<file path="src/rtl/microcode_sequencer.sv">
// -----------------------------------------------------------------------------
// microcode_sequencer
//   Single-block microprogram sequencer. Each cycle it produces the microcode
//   ROM address from a 4-bit next-address opcode, a selectable/invertible
//   condition, a LIFO subroutine stack, an address register, a mapping-ROM
//   input and a hardware loop counter. Stack overflow/underflow are sticky
//   error flags. A hold input stalls the sequencer.
//
// Ports:
//   clock        rising-edge clock
//   reset        asynchronous active-low reset
//   op           next-address opcode
//   d_in         branch target / constant field
//   map_in       mapping-ROM dispatch address
//   r_in         address-register load data
//   ld_ar        load address register from r_in
//   case_in      OR-ed into the low nibble for CASE
//   cond         condition inputs
//   cond_sel     condition select
//   cond_pol     1 = invert the selected condition
//   hold         stall: re-present current address, freeze state
//   clr_err      synchronous clear of stack_ovf/stack_unf
//   uaddr        microcode ROM address (combinational)
//   stack_ptr    number of occupied stack entries
//   stack_empty  stack_ptr == 0
//   stack_full   stack_ptr == STACK_DEPTH
//   stack_ovf    sticky push-while-full flag
//   stack_unf    sticky pop-while-empty flag
//   ctr_zero     loop counter == 0
// -----------------------------------------------------------------------------
module microcode_sequencer #(
    parameter int                    ADDR_WIDTH   = 11,
    parameter int                    STACK_DEPTH  = 4,
    parameter int                    COND_WIDTH   = 8,
    parameter int                    CTR_WIDTH    = 8,
    parameter logic [ADDR_WIDTH-1:0] RESET_VECTOR = '0
) (
    input  logic                           clock,
    input  logic                           reset,
    input  logic [3:0]                     op,
    input  logic [ADDR_WIDTH-1:0]          d_in,
    input  logic [ADDR_WIDTH-1:0]          map_in,
    input  logic [ADDR_WIDTH-1:0]          r_in,
    input  logic                           ld_ar,
    input  logic [3:0]                     case_in,
    input  logic [COND_WIDTH-1:0]          cond,
    input  logic [$clog2(COND_WIDTH)-1:0]  cond_sel,
    input  logic                           cond_pol,
    input  logic                           hold,
    input  logic                           clr_err,
    output logic [ADDR_WIDTH-1:0]          uaddr,
    output logic [$clog2(STACK_DEPTH+1)-1:0] stack_ptr,
    output logic                           stack_empty,
    output logic                           stack_full,
    output logic                           stack_ovf,
    output logic                           stack_unf,
    output logic                           ctr_zero
);

    localparam int SP_W = $clog2(STACK_DEPTH + 1);

    localparam logic [3:0] OP_CONT = 4'd0;
    localparam logic [3:0] OP_JMP  = 4'd1;
    localparam logic [3:0] OP_JSR  = 4'd2;
    localparam logic [3:0] OP_RTS  = 4'd3;
    localparam logic [3:0] OP_JMAP = 4'd4;
    localparam logic [3:0] OP_JREG = 4'd5;
    localparam logic [3:0] OP_CASE = 4'd6;
    localparam logic [3:0] OP_LDCT = 4'd7;
    localparam logic [3:0] OP_LOOP = 4'd8;
    localparam logic [3:0] OP_PUSH = 4'd9;
    localparam logic [3:0] OP_POP  = 4'd10;

    logic [ADDR_WIDTH-1:0] last_addr;
    logic [ADDR_WIDTH-1:0] ar;
    logic [CTR_WIDTH-1:0]  ctr;
    logic [SP_W-1:0]       sp;
    logic                  ovf;
    logic                  unf;
    logic [ADDR_WIDTH-1:0] stack_mem [STACK_DEPTH];

    logic [ADDR_WIDTH-1:0] upc;
    logic [ADDR_WIDTH-1:0] top;
    logic [ADDR_WIDTH-1:0] next_addr;
    logic                  t_raw;
    logic                  cond_t;
    logic                  push_req;
    logic                  pop_req;
    logic                  set_ovf;
    logic                  set_unf;
    logic                  ctr_load;
    logic                  ctr_dec;
    logic                  sp_empty;
    logic                  sp_full;

    assign upc      = last_addr + ADDR_WIDTH'(1);
    assign sp_empty = (sp == '0);
    assign sp_full  = (sp == SP_W'(STACK_DEPTH));
    assign cond_t   = t_raw ^ cond_pol;
    assign set_ovf  = push_req & sp_full;

    always_comb begin
        // Out-of-range selects (non-power-of-two COND_WIDTH) read as 0.
        t_raw = 1'b0;
        for (int unsigned i = 0; i < COND_WIDTH; i++) begin
            if (32'(cond_sel) == i) t_raw = cond[i];
        end

        top = '0;
        for (int unsigned i = 0; i < STACK_DEPTH; i++) begin
            if (32'(sp) == i + 1) top = stack_mem[i];
        end

        next_addr = upc;
        push_req  = 1'b0;
        pop_req   = 1'b0;
        set_unf   = 1'b0;
        ctr_load  = 1'b0;
        ctr_dec   = 1'b0;

        case (op)
            OP_JMP:  if (cond_t) next_addr = d_in;
            OP_JSR: begin
                if (cond_t) begin
                    next_addr = d_in;
                    push_req  = 1'b1;
                end
            end
            OP_RTS: begin
                if (cond_t) begin
                    if (sp_empty) begin
                        set_unf = 1'b1;
                    end else begin
                        next_addr = top;
                        pop_req   = 1'b1;
                    end
                end
            end
            OP_JMAP: next_addr = map_in;
            OP_JREG: next_addr = ar;
            OP_CASE: next_addr = {d_in[ADDR_WIDTH-1:4], d_in[3:0] | case_in};
            OP_LDCT: ctr_load = 1'b1;
            OP_LOOP: begin
                if (ctr != '0) begin
                    next_addr = d_in;
                    ctr_dec   = 1'b1;
                end
            end
            OP_PUSH: push_req = 1'b1;
            OP_POP: begin
                if (sp_empty) set_unf = 1'b1;
                else          pop_req = 1'b1;
            end
            default: next_addr = upc;
        endcase

        if (!reset)    uaddr = RESET_VECTOR;
        else if (hold) uaddr = last_addr;
        else           uaddr = next_addr;
    end

    always_ff @(posedge clock or negedge reset) begin
        if (!reset) begin
            last_addr <= RESET_VECTOR;
            ar        <= '0;
            ctr       <= '0;
            sp        <= '0;
            ovf       <= 1'b0;
            unf       <= 1'b0;
        end else begin
            if (!hold) begin
                last_addr <= next_addr;
                if (ld_ar) ar <= r_in;
                if (ctr_load)     ctr <= d_in[CTR_WIDTH-1:0];
                else if (ctr_dec) ctr <= ctr - CTR_WIDTH'(1);
                if (push_req && !sp_full) sp <= sp + SP_W'(1);
                else if (pop_req)         sp <= sp - SP_W'(1);
            end
            // A set in the same cycle as clr_err wins.
            ovf <= (set_ovf & ~hold) | (ovf & ~clr_err);
            unf <= (set_unf & ~hold) | (unf & ~clr_err);
        end
    end

    // Stack storage carries no reset; contents are don't-care after reset.
    always_ff @(posedge clock) begin
        if (reset && !hold && push_req && !sp_full) begin
            for (int unsigned i = 0; i < STACK_DEPTH; i++) begin
                if (32'(sp) == i) stack_mem[i] <= upc;
            end
        end
    end

    assign stack_ptr   = sp;
    assign stack_empty = sp_empty;
    assign stack_full  = sp_full;
    assign stack_ovf   = ovf;
    assign stack_unf   = unf;
    assign ctr_zero    = (ctr == '0);

endmodule
</file>
<file path="config.mk">
export PLATFORM = ihp-sg13g2
export DESIGN_NAME = microcode_sequencer
export DESIGN_NICKNAME = d
export VERILOG_FILES = /design/src/rtl/microcode_sequencer.sv
export SDC_FILE = /design/constraint.sdc
export NUM_CORES = 1
export LEC_CHECK = 0
export BUFFER_PORTS_ARGS = -buffer_cell sg13g2_buf_2
export CORE_UTILIZATION = 35
export CTS_BUF_LIST = sg13g2_buf_8
export DETAILED_ROUTE_END_ITERATION = 8
export MAX_ROUTING_LAYER = Metal4
export PLACE_DENSITY = 0.53
export SETUP_SLACK_MARGIN = 0.3
export SLEW_MARGIN = 20
export SYNTH_ARGS = -nofsm -noshare
export SYNTH_HDL_FRONTEND = slang
export SYNTH_SLANG_ARGS = --single-unit
export TNS_END_PERCENT = 20
</file>
<file path="constraint.sdc">
create_clock -name clock -period 3.5 [get_ports clock]
set_input_delay 0 -clock clock [delete_from_list [all_inputs] [get_ports clock]]
set_output_delay 0 -clock clock [all_outputs]
set_load 0.05 [all_outputs]
</file>
-- Word level (Yosys, flattened, before mapping)
Memories as Yosys holds them, arrays and structs flattened.
Index checks and enable logic that the tools add are counted.
- flip-flop bits (word level): 35
- bits in writable memories: 44
- input bits: 58
- output and inout port bits: 19
- logic and storage cells: 116
- memories kept: 1
- memory list (memory ; depth ; width ; read ports ; clocked after memory_dff ; wr ports ; RTL line ; source):
    stack_mem ; 4 ; 11 ; 4 ; 0 ; 1 ; 80 ; logic [ADDR_WIDTH-1:0] stack_mem [STACK_DEPTH];
- add/subtract/negate cells: 4
- equal/unequal tests: 21
- muxes and demuxes: 54
- bitwise logic cells: 11
- reductions and logical operators: 19
- operators by type and width (operator ; count):
    11-bit 2-to-1 mux ; 13
    11-bit one-hot mux with 6 select lines ; 1
    11-bit OR reduction ; 3
    1-bit 2-to-1 mux ; 30
    4-bit by 3-bit equality test with 1-bit output (second input constant) ; 4
    8-bit 2-to-1 mux ; 2
    3-bit equality test (second input constant) ; 5
    3-bit by 2-bit equality test with 1-bit output (second input constant) ; 4
    4-bit equality test (second input constant) ; 3
    11-bit by 1-bit adder with 11-bit output (second input constant) ; 1
    4-bit by 2-bit equality test with 1-bit output (second input constant) ; 2
    8-bit logical NOT ; 1
    8-bit nonzero test ; 1
    8-bit by 1-bit subtractor with 8-bit output (second input constant) ; 1
    3-bit by 1-bit equality test with 1-bit output (second input constant) ; 2
    3-bit logical NOT ; 2
    2-bit 2-to-1 mux ; 3
    3-bit 2-to-1 mux ; 2
    1-bit one-hot mux with 2 select lines ; 3
    2-bit AND reduction ; 3
    1-bit bitwise AND ; 5
    4-bit by 1-bit equality test with 1-bit output (second input constant) ; 1
    1-bit logical AND ; 4
    4-bit OR ; 1
    other kinds (8) ; 12

-- Depth between registers and ports, before layout
Gate-level depths: netlist (run 1).
- depth in word-level cells: 20
- depth in mapped cells: 9
- mapped depth without buffers: 6

-- Worst setup path after synthesis (run 1)
OpenSTA, ideal clock, no wires.
- path kind: reg2out
- start: reg sp[1], in the netlist stack_ptr[1]
- end: out uaddr[1]
- arrival: 2.107 ns
- required time: 3.500 ns
- slack: 1.393 ns
- stages on the path, launching flop included: 7
- buffers on the path: 1
- path through: dfrbpq_1 -> buf_1 -> nor3_1 -> a22oi_1 -> nand3b_1 -> a221oi_1 -> nor4_1
- elaborated cells between the ends (all ways): 14
- those cells by class: 4 x eq/ne; 9 x mux; 1 x reduce/logical
- RTL lines (element ; RTL line ; source):
    start, declared ; 77 ; logic [SP_W-1:0] sp;
    start signal, assigned ; 176 ; if (push_req && !sp_full) sp <= sp + SP_W'(1);
    start signal, assigned ; 177 ; else if (pop_req) sp <= sp - SP_W'(1);
    3-bit logical NOT ; 97 ; assign sp_empty = (sp == '0);
    net stack_empty ; 53 ; output logic stack_empty,
    11-bit 2-to-1 mux ; 131 ; if (sp_empty) begin
    11-bit 2-to-1 mux ; 130 ; if (cond_t) begin
    11-bit one-hot mux with 6 select lines ; 121 ; case (op)
    11-bit 2-to-1 mux ; 158 ; else if (hold) uaddr = last_addr;
    11-bit 2-to-1 mux ; 157 ; if (!reset) uaddr = RESET_VECTOR;
    end, declared ; 51 ; output logic [ADDR_WIDTH-1:0] uaddr,
The timed path passes the listed nets, and every way through them passes these cells.

-- Worst setup path after layout (run 1)
- start: reg ctr[0]
- end: out uaddr[2]
- cells in the longest elaborated chain, start to end: 5
- ends and longest elaborated chain (element ; RTL line ; source):
    start, declared ; 76 ; logic [CTR_WIDTH-1:0] ctr;
    start signal, assigned ; 174 ; if (ctr_load) ctr <= d_in[CTR_WIDTH-1:0];
    start signal, assigned ; 175 ; else if (ctr_dec) ctr <= ctr - CTR_WIDTH'(1);
    8-bit nonzero test ; 144 ; if (ctr != '0) begin
    11-bit 2-to-1 mux ; 144 ;
    11-bit one-hot mux with 6 select lines ; 121 ;
    11-bit 2-to-1 mux ; 158 ;
    11-bit 2-to-1 mux ; 157 ;
No other way between the ends.

==> results.md, run 1 <==
- At the end of the flow, the number of nets in the layout was between 600 and 700.
- After clock tree synthesis, the clock-pin slew on the worst setup and hold paths is ~0.03 ns.
- The area growth from synthesis to layout is 19.4%.
- The remaining routing DRC violations is 0.
- In this run the power density over the cells is slightly below 300 nW/um^2.
- Using the TritonRoute via totals, the vias-per-cell ratio works out to 6.22.
- The number of clock buffers added by TritonCTS is 17.
- The count of cell types in the netlist is 30.
- The detailed-routed wire length on Metal3 is between 8 and 9 mm.
- The tapcell count is 0.
- For this run, the number of Yosys warnings is 1.
- The final reports fail on max-fanout violations.
- The amount of wire on Metal4 after detailed routing is roughly 380 um.
- The element type at the critical path start is a flip-flop.
- The worst setup path is captured at a primary output.
- The library cell used most frequently in the layout, excluding fill and tap cells, is sg13g2_mux2_1.
- The average wire length per cell after detail routing is 29.7 um.
- The highest clock rate is about 530 MHz.
- The analysis attributes to cell leakage a power of 879 nW.
- Summed over all layers, the routed wires come to approximately 19 mm.
- The worst register-to-register path has a setup slack of between 1.5 and 2 ns.
- The count of endpoints failing hold in the final timing report is 0.
- The gate count after technology mapping is between 400 and 500.
- The synthesized area is approximately 8400 sq um.
- After synthesis, flip-flops and latches occupy 46.1% of the total area.
- The combined global-route utilization of all metal layers is a little under 10%.
- The count of TritonRoute iterations in the first routing pass is 4.
- The count of pins over their slew limit is 0.
- The worst-case IR drop observed on VDD is between 2000 and 2500 uV.
- The top-level I/O count is 77.
- The initial standard-cell utilization of the core is a little over a third.
- For this block, the via count after detailed routing is slightly below 4000.
- The number of max-cap violations is 0.
- The number of H-tree levels is 4.
- The first global-routing pass estimated between 20 and 30 mm of wire.
- The share of post-route cells with drive strength above 1 is ~15%.
- Entering global routing, the biggest net connects 17 pins.
- The tightest min-delay check is of the input pin to asynchronous set/reset pin type.
- The synthesized area divided by synthesized cell count is around 18 sq um.
- The flow ran to the end, but the final reports show violations.
- The final cell count without fillers is 629.
- For the worst setup path, the data required time is ~3.5 ns.
- For the finished layout, the period the worst path requires is 1.88 ns.
- In this run the remaining antenna-violating nets after routing total 0.
- The slew of the pin with the lowest slew margin is 0.401 ns.
- The number of antenna diodes in the final layout is 0.
- The chip width is 190 um.
- The total overflow left after global routing is 0.
- The final critical path takes up ~54% of the cycle.
- The vertical die dimension is about 190 um.
- The number of violations reported at the end of detailed-routing iteration 0 is ~170.
- The clock tree from TritonCTS is done.
- The number of antenna violations at the first check in global routing came to 0.
- At the end of routability-driven placement, the weighted congestion stood at 0.678.
- The total half-perimeter wirelength after legalization and detailed placement is roughly 15 mm.
- The largest clock skew in the final design is 0.0111 ns.
- Leaving out fill and tap cells, the most frequent cells in the layout are 87 x sg13g2_mux2_1, 79 x sg13g2_dfrbpq_1, 76 x sg13g2_buf_2.
- Port buffering added 76 buffers.
- After synthesis the netlist holds a flip-flop and latch count of 79.
- Clock latency on the worst-skew pair, taken at its later pin, is between 0.2 and 0.25 ns.
- The highest net fanout along the worst path is 7.
- The via count of the first global-routing pass is between 4000 and 5000.
- Setup repair after global routing left no endpoint under its margin.
- In this run the tightest slew margin relative to its limit is roughly 84%.
- Among all flip-flop cells after synthesis, the most frequent one is sg13g2_dfrbpq_1.
- The number of max-fanout violations in the final report is 1.
- The area of the core is around 23000 sq um.
- The setup violation total in the final timing report is 0.
- The clock tree root driver cell is sg13g2_buf_8.
- The placed instance count is just under 600.
- Data arrives at the worst endpoint at around 1.9 ns.
- The routed length on Metal2 is about 9.5 mm.
- The critical path in this run is classified as flip-flop to primary output.
- CTS saw 79 sinks.
- The die covers between 30000 and 40000 sq um.
- The final setup TNS is 0 ns.
- Post-CTS timing repair inserted 0 buffers for setup.
- The initialized floorplan defines 40 standard-cell rows.
- In this run the deepest clock path goes through 2 buffers.
logic make-up after synthesis:
kind of cell,share of synthesized area [%]
AO/OA/AOI/OAI,13.4
buffers and inverters,5.06
XOR/XNOR,2.08
other,0.0865
multiplexers,19.3
AND/OR/NAND/NOR,13.9
flip-flops,46.1
Yosys cell counts (4+ instances only):
master            n  area [sq um]
sg13g2_mux2_1    87          1580
sg13g2_dfrbpq_1  79          3870
sg13g2_o21ai_1   46           417
sg13g2_buf_1     27           196
sg13g2_nor2_1    27           196
sg13g2_nand2_1   25           181
sg13g2_a21oi_1   22           200
sg13g2_a221oi_1  22           319
sg13g2_inv_1     21           114
sg13g2_a22oi_1   14           152
sg13g2_nand3_1   14           127
sg13g2_nor3_1    11          99.8
sg13g2_xnor2_1   11           160
sg13g2_nand4_1    9          98.0
sg13g2_nand3b_1   8           102
sg13g2_nor2b_1    8          72.6
sg13g2_and2_1     7          63.5
sg13g2_nand2b_1   7          63.5
sg13g2_buf_4      6          87.1
sg13g2_or2_1      5          45.4
sg13g2_and4_1     4          58.1
critical path: stages, from the launching register on:
cell	delay [ns]
sg13g2_dfrbpq_1	0.21
sg13g2_nor3_1	0.17
sg13g2_nand3_1	0.29
sg13g2_nand2_1	0.21
sg13g2_o21ai_1	0.26
sg13g2_a221oi_1	0.26
sg13g2_nor2_1	0.10
sg13g2_buf_2	0.15
worst paths after layout:
path	start	to	cells after the start
max	ctr[0]	uaddr[2]	7
min	reset	stack_ptr[2]	1
max reg2reg	ctr[0]	last_addr[10]	6
min reg2reg	ctr[7]	ctr[7]	2
max in group asynchronous	reset	ar[1]	5
min in group clock	d_in[10]	last_addr[10]	3
where the power goes:
part / internal [mW] / switching, mW / total (mW)
logic: 0.302 / 0.341 / 0.643
registers: 1.55 / 0.107 / 1.66
clock network: 0.354 / 0.244 / 0.599
total: 2.21 / 0.692 / 2.90
state kept, by name, indices dropped and copies added, names as in the netlist:
| register | cells |
|---|---|
| stack_mem | 44 |
| stack_ptr | 3 |
| stack_ovf | 1 |
| last_addr | 11 |
| ar | 11 |
| stack_unf | 1 |
| ctr | 8 |
cell type report:
cell class / instances / area, sq um
sequential: 79 / 3870
clock buffer: 17 / 401
clock inverter: 1 / 5.44
timing repair buffer: 130 / 1220
multi-input combinational: 337 / 4090
inverter: 21 / 114
fill: 1441 / 13300
tie: 44 / 319
metal layers:
metal	GRT usage [%]	vias up	part of all wire, %
Metal3	12.2	56	47
Metal5	-	-	0
Metal2	16.5	1812	51
Metal1	-	2046	-
Metal4	0.149	0	2.0
what timing repair did:
item / in CTS / in global routing
hold endpoints to repair: 14 / 2
gates resized for setup: 0 / 0
hold buffers: 13 / 2
stage by stage:
step | util, % | cell area [sq um] | total power [mW] | hold slack, ns | setup WS, ns
floorplan | - | 8700 | 2.11 | 0.0818 | 1.39
global placement | 40.2 | 9360 | 2.30 | 0.156 | 1.74
detailed placement | 40.2 | 9360 | 2.31 | 0.163 | 1.69
CTS | 42.8 | 9980 | 2.92 | 0.000302 | 1.59
global route | 43.0 | 10000 | 3.04 | 0.00894 | 1.37
finish | 43.0 | 10000 | 2.90 | 0.0307 | 1.62
(Power assumes the default switching activity.)
==> inputs of run 2 (changes only) <==
==> constraint.sdc (replaced) <==
create_clock -name clock -period 1.93 [get_ports clock]
set_input_delay 0 -clock clock [delete_from_list [all_inputs] [get_ports clock]]
set_output_delay 0 -clock clock [all_outputs]
set_load 0.05 [all_outputs]
==> run 2 against run 1 <==
Compared with the run above: the flow still finishes with violations (max-fanout violations); combinational power up 100%; sequential power up 83%; register-to-register slack got worse by 1.4 ns; sequential cell count unchanged; final cell count is 4.3% higher; core utilization is 2.2 points higher; worst setup slack worse by 1.2 ns; sequential share of layout area is 1.7 points lower; largest cell class unchanged; largest power group unchanged.
==> results.md, run 2 (same netlist as run 1, synthesis figures left out) <==
- Status: complete, but fails checks (unchanged).
- Violated checks: max-fanout violations (unchanged).
- The TritonCTS sink count is 79 (unchanged).
- The count of TritonRoute iterations in the first routing pass came to 4 (unchanged).
- The synthesis-to-finish area growth is 25.4% (was 19.4%).
- The overall via count from detail_route came to 3987 (was 3914).
- The final core utilization is 45.2% (was 43.0%).
- The remaining number of nets flagged by the antenna check after routing is 0 (unchanged).
- The number of standard-cell rows in the floorplan is 40 (unchanged).
- The normalized max-slew margin is 84.8% (was 84.0%).
- The final critical path takes up about four fifths of the cycle.
- The most frequent standard cell in the layout excluding fill and tap cells is sg13g2_mux2_1 (unchanged).
- The number of antenna violations at the first check in global routing is 0 (unchanged).
- The top-level I/O count is 77 (unchanged).
- The count of endpoints failing hold in the final timing report came to 0 (unchanged).
- The via count of the first global-routing pass is 4265 (was 4275).
- For this run, the top clock speed supported by timing is 651 MHz.
- The count of antenna diodes in the layout is 0 (unchanged).
- The tapcell count is 0 (unchanged).
- The area of the core came to 23300 sq um (unchanged).
- The final setup TNS is 0 ns (unchanged).
- The sort of element at the end of the critical path is a primary output (unchanged).
- The average wire length per cell after detail routing came to 29.3 um (was 29.7 um).
- The number of H-tree levels is 4 (unchanged).
- The die area is 36000 sq um (unchanged).
- The standby leakage power is 858 nW (was 879 nW).
- The overall overflow remaining after global route is 0 (unchanged).
- The kind of critical path is flip-flop to primary output (unchanged).
- The total detailed-routing wirelength is 19.3 mm (was 18.7 mm).
- The clock period could shrink to around 1.5 ns.
- The required time at the worst-slack endpoint is 1.93 ns (was 3.50 ns).
- The largest clock skew in the final design is 0.00267 ns (was 0.0111 ns).
- The clock tree from TritonCTS is done (unchanged).
- The signal arrival time at the worst endpoint is 1.54 ns (was 1.88 ns).
- Setup repair after global routing missed its margin: true (was false).
- The number of max-cap violations is 0 (unchanged).
- The share of post-route cells with drive strength above 1 is 21.3% (was 14.9%).
- The number of max-fanout violations in the final report came to 1 (unchanged).
- The global-route wire length before repair came to 29.3 mm (was 28.8 mm).
- The register with the highest flop count is stack_mem (unchanged).
- The number of nets at the end of the flow came to 715 (was 688).
- The vertical die dimension is 190 um (unchanged).
- The worst-case clock buffer depth came to 2 (unchanged).
- The number of violations reported at the end of detailed-routing iteration 0 came to 187 (was 168).
- The clock tree root driver cell was sg13g2_buf_8 (unchanged).
- The power density over the cells is 516 nW/um^2 (was 290 nW/um^2).
- The element type at the critical path start is a flip-flop (unchanged).
- The combined global-route utilization of all metal layers is 10.1% (was 9.86%).
- The number of flip-flops in the largest register is 44 (unchanged).
- The remaining routing DRC violations is 0 (unchanged).
- The count of pins over their slew limit came to 0 (unchanged).
- The later-pin clock latency in the skew report is 0.23 ns (was 0.24 ns).
- The initial standard-cell utilization of the core is 36.0% (unchanged).
- The peak supply drop came to 4200 uV (was 2420 uV).
- The maximum number of pins on one net before global-route repair was 17 (unchanged).
- The count of buffers inserted at the top-level ports came to 76 (unchanged).
- The setup violation total in the final timing report is 0 (unchanged).
- Most frequent cells in the layout: 87 x sg13g2_mux2_1, 74 x sg13g2_buf_2, 67 x sg13g2_dfrbpq_1 (was 87 x sg13g2_mux2_1, 79 x sg13g2_dfrbpq_1, 76 x sg13g2_buf_2).
- Top flop regs: stack_mem: 44 flops, ar: 11 flops, last_addr: 11 flops (unchanged).
- The path class of the lowest-slack min-delay path is input pin to asynchronous set/reset pin (unchanged).
- The ratio of routed vias to standard cells is 6.08 (was 6.22).
- The number of cells on the worst reg-to-reg path came to 11 (was 6).
- The chip width came to 190 um (unchanged).
- The highest net fanout along the worst path is 7 (unchanged).
- The total clock buffers created by CTS is 17 (unchanged).
- The final weighted congestion in routability-driven placement is 0.677 (was 0.678).
- The clock edge transition at the registers on the reported setup and hold paths is 0.03 ns (about the same).
- The slew of the pin with the lowest slew margin is 0.380 ns (was 0.401 ns).
- The total half-perimeter wirelength after legalization and detailed placement is 15.2 mm (was 15.1 mm).
run 2: cell count changes in the layout (fill, tap and decap cells not counted), sizes merged:
cell,previous run,this run
buf,132,161
dlygate4sd3,15,13
run 2: per-stage QoR:
stage	hold slack, ns	power [mW]	cells	cell area, sq um	setup slack [ns]
floorplan	0.0818	3.84	517	8730	0.306
global placement	0.156	4.19	599	9460	0.234
detailed placement	0.163	4.20	599	9460	0.229
CTS	0.00164	5.36	641	10200	0.282
global route	0.00871	5.69	656	10500	0.288
finish	0.0173	5.43	656	10500	0.394
run 2: path summary, 6_finish.rpt:
path | start | endpoint | slack, ns
min in group clock | d_in[3] | ctr[3] | 0.02
worst min register to register | ctr[7] | ctr[7] | 0.30
worst min-delay path | reset | last_addr[7] | 0.02
worst max-delay path | ctr[1] | uaddr[1] | 0.39
max in group asynchronous | reset | ar[10] | 1.12
worst max register to register | ctr[1] | last_addr[10] | 0.52
run 2: where the power goes:
| part | internal, mW | switching [mW] | total (mW) |
|---|---|---|---|
| combinational | 0.659 | 0.654 | 1.31 |
| sequential | 2.84 | 0.203 | 3.04 |
| clock | 0.642 | 0.437 | 1.08 |
| total | 4.14 | 1.29 | 5.43 |
run 2: layout make-up:
cell class              instances  area, sq um
clock inverters                 1         5.44
clock buffers                  17          401
tie cells                      44          319
fillers                      1414        12800
flip-flops and latches         79         3890
repair buffers                157         1620
multi-input cells             337         4170
inverters                      21          114
run 2: repair_timing:
action	CTS	global route
endpoints found under the setup margin	11	11
pin swaps	6	20
hold endpoints to repair	14	0
gates resized for setup	16	37
hold buffers	13	0
setup buffers	11	15
run 2: critical path, stage by stage, from the launching register on:
cell,delay (ns)
sg13g2_dfrbpq_2,0.19
sg13g2_nor3_2,0.11
sg13g2_nand3_1,0.12
sg13g2_buf_4,0.11
sg13g2_a21oi_1,0.06
sg13g2_nand3b_1,0.12
sg13g2_buf_2,0.14
sg13g2_a221oi_1,0.13
sg13g2_nor4_2,0.19
sg13g2_buf_8,0.13
run 2: layer usage:
metal	up-vias	share of wire [%]	wire, um	global-route usage, %
Metal5	-	0	0	-
Metal4	0	1.9	365	0.0619
Metal3	65	46	8800	12.5
Metal2	1822	52	10100	16.9
Metal1	2100	-	-	-
